### src/rtl/dec_stage_if.sv
// Decode-stage bus: IF/ID inputs, register-file read port and ID/EX outputs.
// slave is the decode stage's view; master is the surrounding pipeline's view.
interface dec_stage_if;
  logic [31:0] i_inst;
  logic [31:0] i_pc;
  logic [31:0] i_nxt_pc;
  logic        i_vld;
  logic        i_flush;
  logic        i_stall;
  logic [4:0]  o_rs1_raddr;
  logic [4:0]  o_rs2_raddr;
  logic [31:0] i_rs1_rdata;
  logic [31:0] i_rs2_rdata;
  logic        o_hold;
  logic        o_halt;
  logic        o_ex_vld;
  logic [31:0] o_ex_pc;
  logic [31:0] o_ex_nxt_pc;
  logic [31:0] o_ex_rs1;
  logic [31:0] o_ex_rs2;
  logic [31:0] o_ex_imm;
  logic [4:0]  o_ex_rd;
  logic [2:0]  o_ex_opsel;
  logic [9:0]  o_ex_ctrl;
  logic        o_ex_halt;

  modport slave (
    input  i_inst, i_pc, i_nxt_pc, i_vld, i_flush, i_stall, i_rs1_rdata, i_rs2_rdata,
    output o_rs1_raddr, o_rs2_raddr, o_hold, o_halt, o_ex_vld, o_ex_pc, o_ex_nxt_pc,
           o_ex_rs1, o_ex_rs2, o_ex_imm, o_ex_rd, o_ex_opsel, o_ex_ctrl, o_ex_halt
  );

  modport master (
    output i_inst, i_pc, i_nxt_pc, i_vld, i_flush, i_stall, i_rs1_rdata, i_rs2_rdata,
    input  o_rs1_raddr, o_rs2_raddr, o_hold, o_halt, o_ex_vld, o_ex_pc, o_ex_nxt_pc,
           o_ex_rs1, o_ex_rs2, o_ex_imm, o_ex_rd, o_ex_opsel, o_ex_ctrl, o_ex_halt
  );
endinterface

### src/rtl/dec_stage.sv
// RV32I decode stage: decodes the IF/ID instruction into the ID/EX register,
// detects load-use hazards (holding fetch) and latches a sticky halt.
module dec_stage #(
  parameter bit LOAD_USE_STALL = 1'b1
) (
  input logic        i_clk,
  input logic        i_rst,
  dec_stage_if.slave bus
);

  typedef struct packed {
    logic sub_sra;
    logic alu_imm;
    logic mem_rd;
    logic mem_wr;
    logic reg_wr;
    logic branch;
    logic jal;
    logic jalr;
    logic lui;
    logic auipc;
  } ctrl_t;

  typedef struct packed {
    logic        vld;
    logic [31:0] pc;
    logic [31:0] nxt_pc;
    logic [31:0] rs1;
    logic [31:0] rs2;
    logic [31:0] imm;
    logic [4:0]  rd;
    logic [2:0]  opsel;
    ctrl_t       ctrl;
    logic        halt;
  } ex_t;

  localparam logic [6:0] OPC_LUI    = 7'b0110111;
  localparam logic [6:0] OPC_AUIPC  = 7'b0010111;
  localparam logic [6:0] OPC_JAL    = 7'b1101111;
  localparam logic [6:0] OPC_JALR   = 7'b1100111;
  localparam logic [6:0] OPC_BRANCH = 7'b1100011;
  localparam logic [6:0] OPC_LOAD   = 7'b0000011;
  localparam logic [6:0] OPC_STORE  = 7'b0100011;
  localparam logic [6:0] OPC_OPIMM  = 7'b0010011;
  localparam logic [6:0] OPC_OP     = 7'b0110011;
  localparam logic [6:0] OPC_FENCE  = 7'b0001111;
  localparam logic [6:0] OPC_SYSTEM = 7'b1110011;

  function automatic logic [31:0] imm_i(input logic [31:0] w);
    return {{20{w[31]}}, w[31:20]};
  endfunction

  function automatic logic [31:0] imm_s(input logic [31:0] w);
    return {{20{w[31]}}, w[31:25], w[11:7]};
  endfunction

  function automatic logic [31:0] imm_b(input logic [31:0] w);
    return {{19{w[31]}}, w[31], w[7], w[30:25], w[11:8], 1'b0};
  endfunction

  function automatic logic [31:0] imm_u(input logic [31:0] w);
    return {w[31:12], 12'h000};
  endfunction

  function automatic logic [31:0] imm_j(input logic [31:0] w);
    return {{11{w[31]}}, w[31], w[19:12], w[20], w[30:21], 1'b0};
  endfunction

  ex_t  ex_q, ex_d, dec_s;
  logic halt_q, halt_d;
  logic uses_rs1_s, uses_rs2_s, hazard_s;
  logic [31:0] inst_s;

  assign inst_s = bus.i_inst;

  // Decode the IF/ID instruction into a candidate ID/EX entry.
  always_comb begin
    dec_s        = '0;
    uses_rs1_s   = 1'b1;
    uses_rs2_s   = 1'b0;
    dec_s.vld    = 1'b1;
    dec_s.pc     = bus.i_pc;
    dec_s.nxt_pc = bus.i_nxt_pc;
    dec_s.rs1    = bus.i_rs1_rdata;
    dec_s.rs2    = bus.i_rs2_rdata;
    dec_s.opsel  = inst_s[14:12];
    case (inst_s[6:0])
      OPC_LUI: begin
        dec_s.ctrl.lui    = 1'b1;
        dec_s.ctrl.reg_wr = 1'b1;
        dec_s.imm         = imm_u(inst_s);
        uses_rs1_s        = 1'b0;
      end
      OPC_AUIPC: begin
        dec_s.ctrl.auipc  = 1'b1;
        dec_s.ctrl.reg_wr = 1'b1;
        dec_s.imm         = imm_u(inst_s);
        uses_rs1_s        = 1'b0;
      end
      OPC_JAL: begin
        dec_s.ctrl.jal    = 1'b1;
        dec_s.ctrl.reg_wr = 1'b1;
        dec_s.imm         = imm_j(inst_s);
        uses_rs1_s        = 1'b0;
      end
      OPC_JALR: begin
        dec_s.ctrl.jalr    = 1'b1;
        dec_s.ctrl.reg_wr  = 1'b1;
        dec_s.ctrl.alu_imm = 1'b1;
        dec_s.imm          = imm_i(inst_s);
      end
      OPC_BRANCH: begin
        dec_s.ctrl.branch = 1'b1;
        dec_s.imm         = imm_b(inst_s);
        uses_rs2_s        = 1'b1;
      end
      OPC_LOAD: begin
        dec_s.ctrl.mem_rd  = 1'b1;
        dec_s.ctrl.reg_wr  = 1'b1;
        dec_s.ctrl.alu_imm = 1'b1;
        dec_s.imm          = imm_i(inst_s);
      end
      OPC_STORE: begin
        dec_s.ctrl.mem_wr  = 1'b1;
        dec_s.ctrl.alu_imm = 1'b1;
        dec_s.imm          = imm_s(inst_s);
        uses_rs2_s         = 1'b1;
      end
      OPC_OPIMM: begin
        dec_s.ctrl.reg_wr  = 1'b1;
        dec_s.ctrl.alu_imm = 1'b1;
        dec_s.ctrl.sub_sra = (inst_s[14:12] == 3'b101) & inst_s[30];
        dec_s.imm          = imm_i(inst_s);
      end
      OPC_OP: begin
        dec_s.ctrl.reg_wr  = 1'b1;
        dec_s.ctrl.sub_sra = ((inst_s[14:12] == 3'b000) | (inst_s[14:12] == 3'b101)) & inst_s[30];
        uses_rs2_s         = 1'b1;
      end
      // FENCE has no effect on this in-order pipeline; it passes as a no-op.
      OPC_FENCE: begin
        dec_s.imm = imm_i(inst_s);
      end
      OPC_SYSTEM: begin
        dec_s.halt = 1'b1;
        dec_s.imm  = imm_i(inst_s);
      end
      default: begin
        dec_s.halt = 1'b1;
      end
    endcase
    dec_s.rd = dec_s.ctrl.reg_wr ? inst_s[11:7] : 5'd0;
  end

  assign hazard_s = LOAD_USE_STALL & bus.i_vld & ex_q.vld & ex_q.ctrl.mem_rd & (ex_q.rd != 5'd0)
                  & (((ex_q.rd == inst_s[19:15]) & uses_rs1_s) | ((ex_q.rd == inst_s[24:20]) & uses_rs2_s));

  // ID/EX next state: flush > hazard > stall > halted > load.
  always_comb begin
    ex_d   = ex_q;
    halt_d = halt_q;
    if (bus.i_flush || hazard_s) begin
      ex_d = '0;
    end else if (bus.i_stall) begin
      ex_d = ex_q;
    end else if (halt_q || !bus.i_vld) begin
      ex_d = '0;
    end else begin
      ex_d   = dec_s;
      halt_d = halt_q | dec_s.halt;
    end
  end

  // ID/EX pipeline register and sticky halt.
  always_ff @(posedge i_clk) begin
    if (i_rst) begin
      ex_q   <= '0;
      halt_q <= 1'b0;
    end else begin
      ex_q   <= ex_d;
      halt_q <= halt_d;
    end
  end

  assign bus.o_rs1_raddr = inst_s[19:15];
  assign bus.o_rs2_raddr = inst_s[24:20];
  assign bus.o_hold      = !i_rst & !bus.i_flush & (hazard_s | bus.i_stall);
  assign bus.o_halt      = halt_q;
  assign bus.o_ex_vld    = ex_q.vld;
  assign bus.o_ex_pc     = ex_q.pc;
  assign bus.o_ex_nxt_pc = ex_q.nxt_pc;
  assign bus.o_ex_rs1    = ex_q.rs1;
  assign bus.o_ex_rs2    = ex_q.rs2;
  assign bus.o_ex_imm    = ex_q.imm;
  assign bus.o_ex_rd     = ex_q.rd;
  assign bus.o_ex_opsel  = ex_q.opsel;
  assign bus.o_ex_ctrl   = ex_q.ctrl;
  assign bus.o_ex_halt   = ex_q.halt;

endmodule

### src/flat_wrapper.sv
// flat-port wrapper written by rule: the top's interface ports become plain ports
module dec_stage_flat 
#(
  parameter bit LOAD_USE_STALL = 1'b1
)
  (i_clk, i_rst, bus_i_inst, bus_i_pc, bus_i_nxt_pc, bus_i_vld, bus_i_flush, bus_i_stall, bus_i_rs1_rdata, bus_i_rs2_rdata, bus_o_rs1_raddr, bus_o_rs2_raddr, bus_o_hold, bus_o_halt, bus_o_ex_vld, bus_o_ex_pc, bus_o_ex_nxt_pc, bus_o_ex_rs1, bus_o_ex_rs2, bus_o_ex_imm, bus_o_ex_rd, bus_o_ex_opsel, bus_o_ex_ctrl, bus_o_ex_halt);
  dec_stage_if bus_i ();
  input logic i_clk;
  input logic i_rst;
  input wire logic [$bits(bus_i.i_inst)-1:0] bus_i_inst;
  input wire logic [$bits(bus_i.i_pc)-1:0] bus_i_pc;
  input wire logic [$bits(bus_i.i_nxt_pc)-1:0] bus_i_nxt_pc;
  input wire logic [$bits(bus_i.i_vld)-1:0] bus_i_vld;
  input wire logic [$bits(bus_i.i_flush)-1:0] bus_i_flush;
  input wire logic [$bits(bus_i.i_stall)-1:0] bus_i_stall;
  input wire logic [$bits(bus_i.i_rs1_rdata)-1:0] bus_i_rs1_rdata;
  input wire logic [$bits(bus_i.i_rs2_rdata)-1:0] bus_i_rs2_rdata;
  output wire logic [$bits(bus_i.o_rs1_raddr)-1:0] bus_o_rs1_raddr;
  output wire logic [$bits(bus_i.o_rs2_raddr)-1:0] bus_o_rs2_raddr;
  output wire logic [$bits(bus_i.o_hold)-1:0] bus_o_hold;
  output wire logic [$bits(bus_i.o_halt)-1:0] bus_o_halt;
  output wire logic [$bits(bus_i.o_ex_vld)-1:0] bus_o_ex_vld;
  output wire logic [$bits(bus_i.o_ex_pc)-1:0] bus_o_ex_pc;
  output wire logic [$bits(bus_i.o_ex_nxt_pc)-1:0] bus_o_ex_nxt_pc;
  output wire logic [$bits(bus_i.o_ex_rs1)-1:0] bus_o_ex_rs1;
  output wire logic [$bits(bus_i.o_ex_rs2)-1:0] bus_o_ex_rs2;
  output wire logic [$bits(bus_i.o_ex_imm)-1:0] bus_o_ex_imm;
  output wire logic [$bits(bus_i.o_ex_rd)-1:0] bus_o_ex_rd;
  output wire logic [$bits(bus_i.o_ex_opsel)-1:0] bus_o_ex_opsel;
  output wire logic [$bits(bus_i.o_ex_ctrl)-1:0] bus_o_ex_ctrl;
  output wire logic [$bits(bus_i.o_ex_halt)-1:0] bus_o_ex_halt;
  assign bus_i.i_inst = bus_i_inst;
  assign bus_i.i_pc = bus_i_pc;
  assign bus_i.i_nxt_pc = bus_i_nxt_pc;
  assign bus_i.i_vld = bus_i_vld;
  assign bus_i.i_flush = bus_i_flush;
  assign bus_i.i_stall = bus_i_stall;
  assign bus_i.i_rs1_rdata = bus_i_rs1_rdata;
  assign bus_i.i_rs2_rdata = bus_i_rs2_rdata;
  assign bus_o_rs1_raddr = bus_i.o_rs1_raddr;
  assign bus_o_rs2_raddr = bus_i.o_rs2_raddr;
  assign bus_o_hold = bus_i.o_hold;
  assign bus_o_halt = bus_i.o_halt;
  assign bus_o_ex_vld = bus_i.o_ex_vld;
  assign bus_o_ex_pc = bus_i.o_ex_pc;
  assign bus_o_ex_nxt_pc = bus_i.o_ex_nxt_pc;
  assign bus_o_ex_rs1 = bus_i.o_ex_rs1;
  assign bus_o_ex_rs2 = bus_i.o_ex_rs2;
  assign bus_o_ex_imm = bus_i.o_ex_imm;
  assign bus_o_ex_rd = bus_i.o_ex_rd;
  assign bus_o_ex_opsel = bus_i.o_ex_opsel;
  assign bus_o_ex_ctrl = bus_i.o_ex_ctrl;
  assign bus_o_ex_halt = bus_i.o_ex_halt;
  dec_stage #(.LOAD_USE_STALL(LOAD_USE_STALL)) u_core (.i_clk(i_clk), .i_rst(i_rst), .bus(bus_i));
endmodule
### config.mk
export PLATFORM = asap7
export DESIGN_NAME = dec_stage_flat
export DESIGN_NICKNAME = d
export VERILOG_FILES = /design/src/rtl/dec_stage_if.sv /design/src/rtl/dec_stage.sv /design/src/flat_wrapper.sv
export SDC_FILE = /design/constraint.sdc
export NUM_CORES = 1
export LEC_CHECK = 0
export BUFFER_PORTS_ARGS = -buffer_cell BUFx2_ASAP7_75t_R
export CORE_MARGIN = 2
export CORE_UTILIZATION = 50
export CORNER = BC
export DETAILED_ROUTE_END_ITERATION = 10
export MAX_ROUTING_LAYER = M5
export PLACE_DENSITY = 0.88
export SYNTH_ARGS = -nofsm -noshare
export SYNTH_HDL_FRONTEND = slang
export SYNTH_SLANG_ARGS = --single-unit
### constraint.sdc
# times in ps, capacitances in fF
create_clock -name i_clk -period 305 [get_ports i_clk]
set_input_delay 61 -clock i_clk [delete_from_list [all_inputs] [get_ports i_clk]]
set_output_delay 61 -clock i_clk [all_outputs]
set_load 10 [all_outputs]
==> results.md <==
- Result of the run: finished with violations
- Violations in the final reports: setup timing
- Num CTS Buffers: 17
- Vert. Die Dim: 19.6 µm
- Count of TritonRoute iterations in the first routing pass: 4
- Worst Slack Setup Final: -19.8 ps
- IO Count: 357
- Worst Skew: 4.96 ps
- Clock network latency to the later pin of the worst-skew pair: 64 ps
- Synth top area share: 43.5%
- Max FO, Critical Path: 96
- RSZ-0062 raised after global routing: true
- Worst ir drop on vdd: 5.04 mV
- Total of max-cap violations: 0
- Most frequent cells after synthesis: 192 x INVx1_ASAP7_75t_R, 181 x DFFHQNx1_ASAP7_75t_R, 143 x AO22x1_ASAP7_75t_R, 90 x AND2x4_ASAP7_75t_R, 78 x AND2x2_ASAP7_75t_R
- # diodes: 0
- Post-route cell area: 153 µm²
- Total number of clock tree sinks: 181
- DRC violations left: 0
- Synth unique cells: 29
- Remaining Overflow, GRT: 0
- Startpoint-to-endpoint class of the critical path: flip-flop to flip-flop
- Type of element capturing the critical path: flip-flop
- Routed wire length: 3150 µm
- Switching power as a share of total power: 27.2%
- Net switching power: 0.000550 W
- Maximum frequency from static timing analysis: 3080 MHz
- HPWL after detailed placement: 2450 µm
- Die Area: 383 µm²
- Compound-cell area share of the yosys netlist: 23.0%
- Maximum number of pins on one net before global-route repair: 115
- Hold Crit Class: primary input to flip-flop
- Die Width: 19.6 µm
- Type of element launching the critical path: flip-flop
- Proportion of synthesized flip-flops having asynchronous set or reset: 0%
- Mean area per synthesized cell: 0.137 µm²
- Leading cell type by number of instances after synthesis: INVx1_ASAP7_75t_R
- Vias post-DR: 9043
- Max-slew violation count: 0
- Area leader, netlist: DFFHQNx1_ASAP7_75t_R
- Final setup vio count: 49
- Dominant register cell in the synthesized netlist: DFFHQNx1_ASAP7_75t_R
- Combined global-route utilization of all metal layers: 12.4%
- Core area: 239 µm²
- Sequential-to-total area share from yosys stat: 43.5%
- Hold-fix buffers, CTS: 0
- Port-buffer cells: 356
- Transition time of the tightest slew-check pin: 225 ps
- Worst hold slack across all endpoints: 17.5 ps
- Clock transition at the registers of the reported paths: 15 ps
- Post-detailed-route via-to-cell ratio: 6.79
- Rel. slew slack: 29.7%
- Largest family of logic cells by synthesized area: compound AO/OA/AOI/OAI gates
- Logic pwr share: 13.3%
- Root Buffer: BUFx4_ASAP7_75t_R
- Clock group share of total power: 41.3%
- Area Growth Syn to Fin: 26.0%
- GPL Wtd Cong: 0.622
- Flip-flop and latch count after synthesis: 181
- Static Leakage: 101 nW
- Post-synthesis adder-cell area fraction: 0%
- Number of DRC markers in iteration 0: 309
- Minimum period implied by the final worst setup slack: 325 ps
- Synthesis Warnings: 1
- Top cells by area in the synthesized netlist: DFFHQNx1_ASAP7_75t_R 43%, AO22x1_ASAP7_75t_R 15%, AND2x4_ASAP7_75t_R 11%
- Number of instances in the synthesized netlist: 883
- Fraction of the cycle the final worst path needs: 106%
- Cell internal pwr: 0.00147 W
- Maximum count of clock buffers along a single path: 2
- Number of global-route vias before repair: 8388
- Total number of H-tree levels: 4
- Wire length per cell: 2.37 µm
- Layout cell share with drive strength beyond 1: 51.4%
- Netlist Area Pre-Place: 121 µm²
- Starting density of the core: 50.9%
- # rows: 57
- Simple-gate portion of the synthesized area: 19.3%
- Sequential power share: 45.4%
- Critical path data required time: 366 ps
- Total power divided by cell area: 13200 nW/µm²
- Final #Nets: 1369
- Hold Violations, Final: 0
- Critical Path AT: 385 ps
- TritonCTS clock tree: built
- Number of nets in the synthesized netlist: 1048
- First-pass GRT wire length: 4650 µm
- XOR/XNOR Fraction of Synth Area: 1.43%
- Area of placed instances: 146 µm²
- Post-DRT Antenna Nets: 0
## layout by cell type (no fill, tap or decap), types with 4 or more instances in the layout
master,n
BUFx2_ASAP7_75t_R,357
AND4x1_ASAP7_75t_R,5
OA21x2_ASAP7_75t_R,39
AO22x1_ASAP7_75t_R,143
AO32x1_ASAP7_75t_R,27
OR4x1_ASAP7_75t_R,5
AND3x1_ASAP7_75t_R,10
AND2x4_ASAP7_75t_R,90
DFFHQNx1_ASAP7_75t_R,178
AO21x1_ASAP7_75t_R,9
XNOR2x1_ASAP7_75t_R,9
BUFx10_ASAP7_75t_R,16
BUFx24_ASAP7_75t_R,4
OA211x2_ASAP7_75t_R,4
AND2x2_ASAP7_75t_R,78
BUFx6f_ASAP7_75t_R,5
INVx1_ASAP7_75t_R,192
BUFx3_ASAP7_75t_R,11
CKINVDCx6p67_ASAP7_75t_R,4
## path summary, 6_finish.rpt
kind / startpoint / depth (start not counted) / to / slack [ps]
max: u_core.bus.o_ex_rd[1] / 8 / u_core.bus.o_ex_rs2[28] / -20
min: bus_i_rs2_rdata[19] / 3 / u_core.bus.o_ex_rs2[19] / 18
max reg2reg: u_core.bus.o_ex_rd[1] / 8 / u_core.bus.o_ex_rs2[28] / -20
min reg2reg: u_core.bus.o_halt / 2 / u_core.bus.o_halt / 54
## stage by stage
step | utilization (%) | TNS (ps) | power [W] | worst slack [ps] | std cells
final | 64.1 | -552 | 0.00202 | -19.8 | 1331
after global placement | 61.2 | 0 | 0.00121 | 25.5 | 1298
after floorplan | - | 0 | 0.00115 | 54.6 | 883
after CTS | 64.1 | -2.65 | 0.00203 | -2.65 | 1331
after detailed placement | 61.2 | 0 | 0.00122 | 25.7 | 1298
after global routing | 64.1 | -10.4 | 0.00206 | -10.4 | 1331
## critical path: stages (launching register included)
cell                  delay (ps)
DFFHQNx2_ASAP7_75t_R          54
XNOR2x1_ASAP7_75t_R           19
OR5x1_ASAP7_75t_R             33
OR3x1_ASAP7_75t_R             23
AOI21x1_ASAP7_75t_R           13
BUFx3_ASAP7_75t_R             17
NOR3x2_ASAP7_75t_R            18
BUFx24_ASAP7_75t_R            26
AND2x2_ASAP7_75t_R            48
## kinds of logic after synthesis
| group | Yosys count |
|---|---|
| and+or+nand+nor | 202 |
| xor gates and xnor gates | 10 |
| DFF | 181 |
| buffers and inverters | 263 |
| AOI/OAI and AO/OA | 227 |
## sequential cells by signal, summed over array words and instances (netlist names), 3 cells and up
register / count
u_core.bus.o_ex_opsel: 3
u_core.bus.o_ex_nxt_pc: 32
u_core.bus.o_ex_imm: 32
u_core.bus.o_ex_pc: 32
u_core.bus.o_ex_rs1: 32
u_core.bus.o_ex_ctrl: 10
u_core.bus.o_ex_rd: 5
u_core.bus.o_ex_rs2: 32
## power groups by stage
| stage | Clock (W) | Combinational [W] | Sequential, W |
|---|---|---|---|
| 4_1_cts | 0.000840 | 0.000269 | 0.000918 |
| 6_report | 0.000834 | 0.000269 | 0.000917 |
| 5_1_grt | 0.000866 | 0.000278 | 0.000917 |
| 3_5_place_dp | 0 | 0.000267 | 0.000948 |
| 2_1_floorplan | 0 | 0.000199 | 0.000948 |
| 3_3_place_gp | 0 | 0.000266 | 0.000948 |
## metal layers
layer	track usage [%]	vias to the layer above	wire length (µm)	part of all wire, %
M5	4.51	0	250	7.9
M4	4.87	193	422	13
M7	-	-	0	0
M6	-	0	0	0
M3	17.1	704	1320	42
M1	-	3503	-	-
M2	20.6	4643	1150	37
## final cells by class
type | count | area (µm²)
clock inverters | 10 | 2.27
clock buffers | 22 | 4.51
fillers | 1082 | 85.6
multi-input cells | 439 | 53.1
well taps | 114 | 3.32
inverters | 192 | 8.40
flip-flops and latches | 181 | 52.8
repair buffers | 373 | 28.4
## timing repair
action | 4_1_cts | 5_1_grt
pin swaps | 4 | 0
setup endpoints to repair | 1 | 1
gates resized for setup | 6 | 0
setup buffers | 1 | 0
No activity file was read; power rests on OpenSTA's default activity.
